===== src/rtl/rob_if.sv =====
// Reorder buffer port bundle: dispatch handshake, completion tags, retire
// outputs and occupancy status.
interface rob_if #(
    parameter int TAG_W = 4
);
    logic             dispatch_valid;
    logic             dispatch_has_rd;
    logic [4:0]       dispatch_rd;
    logic [5:0]       dispatch_phys_rd;
    logic [5:0]       dispatch_old_phys_rd;
    logic             dispatch_ready;
    logic [TAG_W-1:0] dispatch_tag;
    logic             complete_valid;
    logic [TAG_W-1:0] complete_tag;
    logic             retire_valid;
    logic [5:0]       retire_phys_reg;
    logic [4:0]       retire_arch_reg;
    logic [5:0]       retire_new_phys;
    logic             retire_inst;
    logic [TAG_W:0]   rob_count;
    logic             rob_empty;
    logic             rob_full;

    // Rename/issue/execute side: drives dispatch and completion.
    modport master (
        output dispatch_valid, dispatch_has_rd, dispatch_rd,
               dispatch_phys_rd, dispatch_old_phys_rd,
               complete_valid, complete_tag,
        input  dispatch_ready, dispatch_tag,
               retire_valid, retire_phys_reg, retire_arch_reg,
               retire_new_phys, retire_inst,
               rob_count, rob_empty, rob_full
    );

    // Reorder buffer side.
    modport slave (
        input  dispatch_valid, dispatch_has_rd, dispatch_rd,
               dispatch_phys_rd, dispatch_old_phys_rd,
               complete_valid, complete_tag,
        output dispatch_ready, dispatch_tag,
               retire_valid, retire_phys_reg, retire_arch_reg,
               retire_new_phys, retire_inst,
               rob_count, rob_empty, rob_full
    );
endinterface


===== src/rtl/reorder_buffer.sv =====
// In-order retirement queue. Entries are written at the tail in program
// order, marked done by out-of-order completion tags, and retired from the
// head one per cycle. Retire outputs are registered so the rename unit can
// sample them on its falling edge.
module reorder_buffer #(
    parameter int DEPTH = 16,
    parameter int TAG_W = 4
) (
    input  logic  clk,
    input  logic  reset_n,
    rob_if.slave  rob
);

    // Pointer increment; DEPTH is a power of two so the natural overflow of
    // a TAG_W-bit value is the modulo-DEPTH wrap.
    function automatic logic [TAG_W-1:0] ptr_inc(input logic [TAG_W-1:0] p);
        return p + TAG_W'(1);
    endfunction

    // Per-entry state
    logic [DEPTH-1:0] valid_r;
    logic [DEPTH-1:0] done_r;
    logic [DEPTH-1:0] has_rd_r;
    logic [4:0]       rd_r       [DEPTH];
    logic [5:0]       phys_r     [DEPTH];
    logic [5:0]       old_phys_r [DEPTH];

    // Pointers and occupancy
    logic [TAG_W-1:0] head_r;
    logic [TAG_W-1:0] tail_r;
    logic [TAG_W:0]   count_r;

    // Registered retire outputs
    logic             retire_valid_r;
    logic             retire_inst_r;
    logic [5:0]       retire_phys_reg_r;
    logic [4:0]       retire_arch_reg_r;
    logic [5:0]       retire_new_phys_r;

    // Decoded events for this cycle
    logic full_s;
    logic empty_s;
    logic dispatch_fire_s;
    logic complete_fire_s;
    logic retire_fire_s;

    // Decode occupancy and the three per-cycle events from pre-edge state.
    // Readiness deliberately ignores a same-cycle retire.
    always_comb begin
        full_s          = (count_r == (TAG_W+1)'(DEPTH));
        empty_s         = (count_r == (TAG_W+1)'(0));
        dispatch_fire_s = rob.dispatch_valid && !full_s;
        complete_fire_s = rob.complete_valid && valid_r[rob.complete_tag];
        retire_fire_s   = valid_r[head_r] && done_r[head_r];
    end

    // Entry array: completion sets done, retire clears the head, dispatch
    // writes the tail. Retire clears after a same-cycle completion of the
    // head so the slot is left clean; dispatch never targets the head slot
    // while it is valid because that would require the queue to be full.
    always_ff @(posedge clk or negedge reset_n) begin
        if (!reset_n) begin
            valid_r  <= {DEPTH{1'b0}};
            done_r   <= {DEPTH{1'b0}};
            has_rd_r <= {DEPTH{1'b0}};
            for (int i = 0; i < DEPTH; i++) begin
                rd_r[i]       <= 5'd0;
                phys_r[i]     <= 6'd0;
                old_phys_r[i] <= 6'd0;
            end
        end else begin
            if (complete_fire_s) begin
                done_r[rob.complete_tag] <= 1'b1;
            end
            if (retire_fire_s) begin
                valid_r[head_r] <= 1'b0;
                done_r[head_r]  <= 1'b0;
            end
            if (dispatch_fire_s) begin
                valid_r[tail_r]    <= 1'b1;
                done_r[tail_r]     <= 1'b0;
                has_rd_r[tail_r]   <= rob.dispatch_has_rd;
                rd_r[tail_r]       <= rob.dispatch_rd;
                phys_r[tail_r]     <= rob.dispatch_phys_rd;
                old_phys_r[tail_r] <= rob.dispatch_old_phys_rd;
            end
        end
    end

    // Head/tail pointers and entry count.
    always_ff @(posedge clk or negedge reset_n) begin
        if (!reset_n) begin
            head_r  <= {TAG_W{1'b0}};
            tail_r  <= {TAG_W{1'b0}};
            count_r <= {(TAG_W+1){1'b0}};
        end else begin
            if (dispatch_fire_s) begin
                tail_r <= ptr_inc(tail_r);
            end
            if (retire_fire_s) begin
                head_r <= ptr_inc(head_r);
            end
            case ({dispatch_fire_s, retire_fire_s})
                2'b10:   count_r <= count_r + (TAG_W+1)'(1);
                2'b01:   count_r <= count_r - (TAG_W+1)'(1);
                default: count_r <= count_r;
            endcase
        end
    end

    // Retire outputs: one-cycle pulses, data loaded on retire and held
    // otherwise so the free list sees a stable value.
    always_ff @(posedge clk or negedge reset_n) begin
        if (!reset_n) begin
            retire_valid_r    <= 1'b0;
            retire_inst_r     <= 1'b0;
            retire_phys_reg_r <= 6'd0;
            retire_arch_reg_r <= 5'd0;
            retire_new_phys_r <= 6'd0;
        end else if (retire_fire_s) begin
            retire_valid_r    <= has_rd_r[head_r];
            retire_inst_r     <= 1'b1;
            retire_phys_reg_r <= old_phys_r[head_r];
            retire_arch_reg_r <= rd_r[head_r];
            retire_new_phys_r <= phys_r[head_r];
        end else begin
            retire_valid_r <= 1'b0;
            retire_inst_r  <= 1'b0;
        end
    end

    assign rob.dispatch_ready  = !full_s;
    assign rob.dispatch_tag    = tail_r;
    assign rob.rob_count       = count_r;
    assign rob.rob_empty       = empty_s;
    assign rob.rob_full        = full_s;
    assign rob.retire_valid    = retire_valid_r;
    assign rob.retire_inst     = retire_inst_r;
    assign rob.retire_phys_reg = retire_phys_reg_r;
    assign rob.retire_arch_reg = retire_arch_reg_r;
    assign rob.retire_new_phys = retire_new_phys_r;

endmodule


===== src/flat_wrapper.sv =====
// flat-port wrapper written by rule: the top's interface ports become plain ports
module reorder_buffer_flat 
#(
    parameter int DEPTH = 16,
    parameter int TAG_W = 4
)
  (clk, reset_n, rob_dispatch_valid, rob_dispatch_has_rd, rob_dispatch_rd, rob_dispatch_phys_rd, rob_dispatch_old_phys_rd, rob_complete_valid, rob_complete_tag, rob_dispatch_ready, rob_dispatch_tag, rob_retire_valid, rob_retire_phys_reg, rob_retire_arch_reg, rob_retire_new_phys, rob_retire_inst, rob_rob_count, rob_rob_empty, rob_rob_full);
  rob_if #(.TAG_W(TAG_W)) rob_i ();
  input  logic clk;
  input  logic reset_n;
  input wire logic [$bits(rob_i.dispatch_valid)-1:0] rob_dispatch_valid;
  input wire logic [$bits(rob_i.dispatch_has_rd)-1:0] rob_dispatch_has_rd;
  input wire logic [$bits(rob_i.dispatch_rd)-1:0] rob_dispatch_rd;
  input wire logic [$bits(rob_i.dispatch_phys_rd)-1:0] rob_dispatch_phys_rd;
  input wire logic [$bits(rob_i.dispatch_old_phys_rd)-1:0] rob_dispatch_old_phys_rd;
  input wire logic [$bits(rob_i.complete_valid)-1:0] rob_complete_valid;
  input wire logic [$bits(rob_i.complete_tag)-1:0] rob_complete_tag;
  output wire logic [$bits(rob_i.dispatch_ready)-1:0] rob_dispatch_ready;
  output wire logic [$bits(rob_i.dispatch_tag)-1:0] rob_dispatch_tag;
  output wire logic [$bits(rob_i.retire_valid)-1:0] rob_retire_valid;
  output wire logic [$bits(rob_i.retire_phys_reg)-1:0] rob_retire_phys_reg;
  output wire logic [$bits(rob_i.retire_arch_reg)-1:0] rob_retire_arch_reg;
  output wire logic [$bits(rob_i.retire_new_phys)-1:0] rob_retire_new_phys;
  output wire logic [$bits(rob_i.retire_inst)-1:0] rob_retire_inst;
  output wire logic [$bits(rob_i.rob_count)-1:0] rob_rob_count;
  output wire logic [$bits(rob_i.rob_empty)-1:0] rob_rob_empty;
  output wire logic [$bits(rob_i.rob_full)-1:0] rob_rob_full;
  assign rob_i.dispatch_valid = rob_dispatch_valid;
  assign rob_i.dispatch_has_rd = rob_dispatch_has_rd;
  assign rob_i.dispatch_rd = rob_dispatch_rd;
  assign rob_i.dispatch_phys_rd = rob_dispatch_phys_rd;
  assign rob_i.dispatch_old_phys_rd = rob_dispatch_old_phys_rd;
  assign rob_i.complete_valid = rob_complete_valid;
  assign rob_i.complete_tag = rob_complete_tag;
  assign rob_dispatch_ready = rob_i.dispatch_ready;
  assign rob_dispatch_tag = rob_i.dispatch_tag;
  assign rob_retire_valid = rob_i.retire_valid;
  assign rob_retire_phys_reg = rob_i.retire_phys_reg;
  assign rob_retire_arch_reg = rob_i.retire_arch_reg;
  assign rob_retire_new_phys = rob_i.retire_new_phys;
  assign rob_retire_inst = rob_i.retire_inst;
  assign rob_rob_count = rob_i.rob_count;
  assign rob_rob_empty = rob_i.rob_empty;
  assign rob_rob_full = rob_i.rob_full;
  reorder_buffer #(.DEPTH(DEPTH), .TAG_W(TAG_W)) u_core (.clk(clk), .reset_n(reset_n), .rob(rob_i));
endmodule

===== config.mk =====
export PLATFORM = asap7
export DESIGN_NAME = reorder_buffer_flat
export DESIGN_NICKNAME = d
export VERILOG_FILES = /design/src/rtl/rob_if.sv /design/src/rtl/reorder_buffer.sv /design/src/flat_wrapper.sv
export SDC_FILE = /design/constraint.sdc
export NUM_CORES = 1
export LEC_CHECK = 0
export ABC_AREA = 1
export BUFFER_PORTS_ARGS = -buffer_cell BUFx2_ASAP7_75t_R
export CORE_MARGIN = 1
export CORE_UTILIZATION = 45
export CORNER = TC
export DETAILED_ROUTE_END_ITERATION = 10
export SKIP_LAST_GASP = 1
export SYNTH_ARGS = -nofsm -noshare
export SYNTH_HDL_FRONTEND = slang
export SYNTH_SLANG_ARGS = --single-unit

===== constraint.sdc =====
# times in ps, capacitances in fF
create_clock -name clk -period 510 [get_ports clk]
set_input_delay 153 -clock clk [delete_from_list [all_inputs] [get_ports clk]]
set_output_delay 153 -clock clk [all_outputs]
set_load 3 [all_outputs]

==> results_dict.tcl, run 1 <==
set metrics [dict create \
    place_area_sq_um 295 \
    clock_path_buffers 3 \
    clk_latency_ps 93 \
    critPathMostFrequentCell "INVx1" \
    totalWireLength_um 7190 \
    synth_xor_area_share_pct 0.516 \
    initial_utilization_pct 45.2 \
    synthFlopType "DFFASRHQNx1" \
    worstPathRequired_ps 584 \
    gr-total-overflow 0 \
    drt-initial-drc-count 446 \
    ys_warn_count 1 \
    crit_arrival_ps 538 \
    cts_resized 0 \
    setup_tns_ps 0 \
    power_frac_clock_pct 15.4 \
    nNetsFinal 2385 \
    dieWidth_um 26.9 \
    io_buffers 56 \
    drtAntennaViolNets 0 \
    gp_congestion 0.587 \
    drc 0 \
    reg2reg_from "u_core.head_r[0]" \
    via_count 20200 \
    dp_slack_ps 50.1 \
    finalCritPeriodShare_pct 91.0 \
    ys_ff_latch 352 \
    grt_pass1_vias 17600 \
    dieHeight_um 26.9 \
    crit_chain "BUFx6f, NOR2x1, INVx1, AOI21x1, OAI21x1, NAND2x1, NOR2x1, NOR3x1, FAx1, INVx1, FAx1, INVx1, AOI21x1, OAI21x1, NAND2x1" \
    antenna_cells_inserted 0 \
    dp_hpwl_um 4190 \
    setup_ws_ps 45.8 \
    synthSimpleGateAreaFrac_pct 16.7 \
    p_per_area_nw_per_um2 13200 \
    design_area_sq_um 303 \
    setup-violations-final 0 \
    slowest_delay_ps 59 \
    fillers 3287 \
    synthAdderAreaFrac_pct 0.146 \
    synth_comb_area_leader "compound AO/OA/AOI/OAI gates" \
    mostFrequentLayoutCell "INVx1" \
    cts-hold-fix-buffers 0 \
    cts.sinks 352 \
    htree_levels 1 \
    pin_count 57 \
    sw_frac_of_total_pct 40.7 \
    die_area_sq_um 725 \
    power.share.sequential_pct 36.4 \
    rows 92 \
    routed_via_density 7.93 \
    area_growth_pct 8.51 \
    dr.pass1.iters 4 \
    postCtsSetupBuffers 0 \
    drt-wirelength-per-cell_um 2.82 \
    seq_area_frac_synth_pct 47.7 \
    postSynth.asyncResetShare_pct 100 \
    cts_tree "done" \
    combPwrFrac_pct 48.2 \
    root_buffer "BUFx8" \
    drv_cap 0 \
    grtUsageTotal_pct 11.6 \
    avgSynthCellArea_sq_um 0.137 \
    reg_top3 "u_core.old_phys_r: 96 flops, u_core.phys_r: 96 flops, u_core.rd_r: 80 flops" \
    path_delay_family "simple AND/OR/NAND/NOR gates" \
    drive_gt1_share_pct 14.1 \
    slowest_stage "DFFASRHQNx1" \
    fmax_mhz 2150 \
    crit_start "u_core.head_r[0]" \
    rsz0062_at_grt "no" \
    internal-power_w 0.00237 \
    syn_area_sq_um 280 \
    start_kind "register" \
    p_switching_w 0.00163 \
    path_clk_slew_ps 16 \
    worst_pin_slew_ps 307 \
    crit_path_end_kind "register" \
    leakagePower_nw 199 \
    final_cell_mix "INVx1 (366), DFFASRHQNx1 (352), TIEHIx1 (352)" \
    dr_wl_m4_um 838 \
    hold_slack_ps 62.3 \
    grt_pass1_wl_um 10600 \
    outcome "finished clean" \
    hold_path.class "in -> async" \
    fin_skew_ps 11.0 \
    vdd_drop_max_mv 6.64 \
    critical_path_class "reg -> reg" \
    coreArea_sq_um 618 \
    m2Wirelength_um 2640 \
    worst-path-buf-inv 4 \
    cts-buffers-inserted 21 \
    grt_max_degree 102 \
    finalMaxSlewViolations 0 \
    synth_compound_area_share_pct 23.7 \
    period_minus_slack_ps 464 \
    hold_viol 0 \
    wl_m3_um 3590 \
    top_layer "M5" \
    synthesis.instances 2042 \
    synth.distinct_cells 33 \
    max-slew-margin-rel_pct 4.09 \
    worst-path-max-fanout 38 \
]
[path summary, 6_finish.rpt]
check | slack, ps | cells after the start | endpoint
min in group clk | 63 | 1 | u_core.valid_r[1]
max in group asynchronous | 282 | 2 | u_core.rd_r[51]
hold / removal | 62 | 1 | u_core.rob.retire_phys_reg[2]
hold reg to reg | 63 | 1 | u_core.valid_r[1]
setup / recovery | 46 | 15 | u_core.rob.rob_count[3]
setup reg to reg | 46 | 15 | u_core.rob.rob_count[3]
[through the flow]
stage	total power (W)	std cells	util, %
finish	0.00400	2551	49.1
global route	0.00413	2551	49.1
CTS	0.00399	2551	49.1
detailed placement	0.00338	2518	47.8
global placement	0.00337	2518	47.8
floorplan	0.00312	2393	-
[final cells by class]
cell class              count  area, sq um  share of cell area [%]
multi-input cells        1148          115                    37.9
repair buffers            111         9.64                    3.18
tie cells                 352         15.4                    5.07
well taps                 184         5.37                    1.77
clock buffers              30         7.96                    2.62
clock inverters             3        0.248                  0.0817
flip-flops and latches    352          133                    44.0
inverters                 371         16.4                    5.39
[per-layer routing]
metal / vias up / global-route usage, %
M5: 0 / 1.43
M7: - / 0
M6: 0 / 0
M1: 6995 / -
M4: 97 / 1.74
M3: 1464 / 24.5
M2: 11700 / 29.1
[cells by family after synthesis]
group                    count (synthesis)
XOR/XNOR                                 9
adder cells (fa/ha/maj)                  2
AO/OA/AOI/OAI                          626
flip-flops                             352
buffers and inverters                  541
other                                    1
AND/OR/NAND/NOR                        511
[power by group through the flow]
| stage | registers (W) | logic, W | clock network (W) |
|---|---|---|---|
| after CTS | 0.00146 | 0.00192 | 0.000621 |
| after global routing | 0.00147 | 0.00202 | 0.000644 |
| after global placement | 0.00147 | 0.00189 | 0 |
| after detailed placement | 0.00147 | 0.00191 | 0 |
| after floorplan | 0.00145 | 0.00168 | 0 |
| final | 0.00145 | 0.00193 | 0.000617 |
[worst reg2reg max path, delay by kind of cell (launching register included)]
family,cells,stage delay (ps)
adders and majority gates,2,79
AOI/OAI and AO/OA,4,65
DFF,1,59
buffers and inverters,4,116
and+or+nand+nor,5,129
[cell usage after synthesis (all sizes together), types with 2 or more instances]
cell | instances | share of area, %
OA21 | 73 | 2.7
DFFASRHQN | 352 | 48
NOR2 | 88 | 2.9
INV | 371 | 5.8
XOR2 | 9 | 0.52
AND2 | 9 | 0.32
NAND3 | 3 | 0.17
AO22 | 151 | 7.1
AO21 | 306 | 10
NAND2 | 83 | 2.8
FA | 2 | 0.15
AND4 | 2 | 0.073
BUF | 170 | 5.3
AND3 | 307 | 9.8
OAI21 | 69 | 2.9
AOI21 | 26 | 1.1
OR4 | 17 | 0.62
(Power assumes the default switching activity.)
==> run 2, diff against run 1 <==
--- a/config.mk
+++ b/config.mk
@@ -5,7 +5,6 @@
 export SDC_FILE = /design/constraint.sdc
 export NUM_CORES = 1
 export LEC_CHECK = 0
-export ABC_AREA = 1
 export BUFFER_PORTS_ARGS = -buffer_cell BUFx2_ASAP7_75t_R
 export CORE_MARGIN = 1
 export CORE_UTILIZATION = 45
==> results_dict.tcl, run 2 <==
set metrics [dict create \
    outcome "finished, violations left" \
    violations "max-slew violations" \
    coreArea_sq_um 596 \
    hold_viol 0 \
    critical_path_class "reg -> reg" \
    crit_path_end_kind "register" \
    path_clk_slew_ps 16 \
    synthesis.instances 1963 \
    fillers 3138 \
    r2r_setup_slack_ps 44 \
    max-slew-margin-rel_pct -0.533 \
    drc 0 \
    gr-total-overflow 0 \
    register_area_sq_um 133 \
    postSynth.asyncResetShare_pct 100 \
    leakagePower_nw 187 \
    use_m3_pct 23.4 \
    grt_pass1_wl_um 10300 \
    drt-wirelength-per-cell_um 2.82 \
    antenna_cells_inserted 0 \
    final_core_util_pct 49.8 \
    pin_count 57 \
    clk_latency_ps 93 \
    worst_pin_slew_ps 322 \
    m4_usage_pct 1.84 \
    totalWireLength_um 6940 \
    synth.distinct_cells 32 \
    rsz0062_at_grt "no" \
    postCtsSetupBuffers 0 \
    dieHeight_um 26.6 \
    drive_gt1_share_pct 17.9 \
    crit_arrival_ps 540 \
    cts-hold-fix-buffers 0 \
    synth_largest_area_cell "DFFASRHQNx1" \
    hold_path.class "reg -> reg" \
    grt_pass1_vias 17000 \
    rr_endpoint "u_core.rob.rob_count[3]" \
    finalCritPeriodShare_pct 91.3 \
    io_buffers 56 \
    reg2reg_from "u_core.head_r[1]" \
    drv_cap 0 \
    seq_area_frac_synth_pct 49.1 \
    fin_skew_ps 9.22 \
    cts_tree "done" \
    finalMaxSlewViolations 13 \
    cts.sinks 352 \
    worstPathRequired_ps 585 \
    crit_start "u_core.head_r[1]" \
    htree_levels 1 \
    netlist_top_cells_count "DFFASRHQNx1 (352), AO21x1 (305), INVx1 (219)" \
    m2_usage_pct 30.0 \
    drt-initial-drc-count 482 \
    reg_top3 "u_core.old_phys_r: 96 flops, u_core.phys_r: 96 flops, u_core.rd_r: 80 flops" \
    dr.pass1.iters 4 \
    avgSynthCellArea_sq_um 0.138 \
    drtAntennaViolNets 0 \
    final_cell_mix "DFFASRHQNx1 (352), TIEHIx1 (352), AO21x1 (305)" \
    start_kind "register" \
    busiest_layer "M2" \
    worst-path-max-fanout 65 \
    via_count 19900 \
    worstHoldStart "u_core.valid_r[10]" \
    p_per_area_nw_per_um2 15600 \
    rows 90 \
    die_area_sq_um 706 \
    setup_tns_ps 0 \
    netlist.area_leader.share_pct 49.1 \
    root_buffer "BUFx8" \
    cts-buffers-inserted 21 \
    area_growth_pct 9.30 \
    gp_congestion 0.593 \
    ys_top_cells_by_area "DFFASRHQNx1 (49%), AO21x1 (9.8%), OA211x2 (8.0%)" \
    clock_path_buffers 3 \
    grtUsageTotal_pct 11.6 \
    nNetsFinal 2300 \
    syn_area_sq_um 272 \
    period_minus_slack_ps 466 \
    synth_most_common_cell "DFFASRHQNx1" \
    synthFlopType "DFFASRHQNx1" \
    routed_via_density 8.07 \
    grt_max_degree 107 \
    dieWidth_um 26.6 \
    initial_utilization_pct 45.6 \
    reg2reg_depth 13 \
    setup-violations-final 0 \
    fmax_mhz 2150 \
    ys_ff_latch 352 \
    ys_warn_count 1 \
    cts_resized 0 \
    critPathCapture "u_core.rob.rob_count[3]" \
    vdd_drop_max_mv 6.27 \
    multi_input_area_sq_um 115 \
    dp_hpwl_um 4060 \
]
==> run 2: cell count changes in the layout (fill, tap and decap cells not counted), moves of 24 or more <==
cell     previous run  this run
AO22x1            151         1
AOI21x1            26         2
OAI21x1            69        16
AND3x1            302       197
AO21x1            233       305
NOR2x1             82       150
NAND2x1            74       177
OA211x2             0       186
OA21x2             73        23
OR3x1               1        90
AO21x2             73         0
INVx1             366       217
==> run 2: cell families (layout without fill, tap and decap cells) <==
| logic type | count (synthesis) | count (layout) | synth area share, % |
|---|---|---|---|
| simple gates | 664 | 664 | 21.7 |
| compound gates | 538 | 538 | 19.8 |
| buf+inv | 396 | 367 | 8.66 |
| flops | 352 | 352 | 49.1 |
| xor+xnor | 10 | 10 | 0.606 |
| fa+ha+maj | 2 | 2 | 0.150 |
| other cells | 1 | 352 | 0.0161 |
==> run 2: worst min path at each step <==
stage	endpoint	slack [ps]	cells past startpoint
6_report	u_core.valid_r[10]	56	1
5_1_grt	u_core.old_phys_r[57]	57	1
4_1_cts	u_core.valid_r[10]	57	1
3_5_place_dp	u_core.valid_r[10]	57	1
3_3_place_gp	u_core.valid_r[7]	57	1
2_1_floorplan	u_core.valid_r[15]	55	1
==> run 2: stage by stage <==
step | area (sq um) | instances | hold slack [ps] | worst slack [ps] | power, W
final | 297 | 2465 | 56.2 | 44.3 | 0.00464
after CTS | 297 | 2465 | 56.6 | 49.7 | 0.00463
after global placement | 289 | 2429 | 56.9 | 55.4 | 0.00401
after floorplan | 287 | 2314 | 55.0 | 80.7 | 0.00372
after global routing | 297 | 2465 | 57.2 | 28.5 | 0.00479
after detailed placement | 289 | 2429 | 57.1 | 52.8 | 0.00402
==> run 2: power breakdown <==
part           switching, W  leakage (nW)  total (W)  internal, W
Clock              0.000291          12.3   0.000609     0.000318
Combinational       0.00125           113    0.00238      0.00113
Sequential         0.000254          61.3    0.00165      0.00140
==> run 2: layout make-up <==
| cell class | instances | area share [%] |
|---|---|---|
| flip-flops and latches | 352 | 44.9 |
| multi-input cells | 1214 | 38.6 |
| tie cells | 352 | 5.19 |
| repair buffers | 109 | 3.36 |
| inverters | 222 | 3.30 |
| clock buffers | 31 | 2.61 |
| well taps | 180 | 1.77 |
| clock inverters | 5 | 0.221 |
==> run 2: per-layer routing <==
metal	vias up	wire, um
M1	6812	-
M2	11600	2720
M3	1416	3360
M4	80	731
M5	5	107
M6	5	4
M7	-	13
==> run 2: critical path, cell delays in order (launching register included) <==
cell,delay (ps)
DFFASRHQNx1,59
BUFx10,42
NAND2x1,16
OA211x2,36
OA33x2,41
AND2x4,28
NAND3x2,25
INVx3,17
FAx1,34
INVx1,21
FAx1,32
AND3x1,32
AO22x1,24
XNOR2x2,24
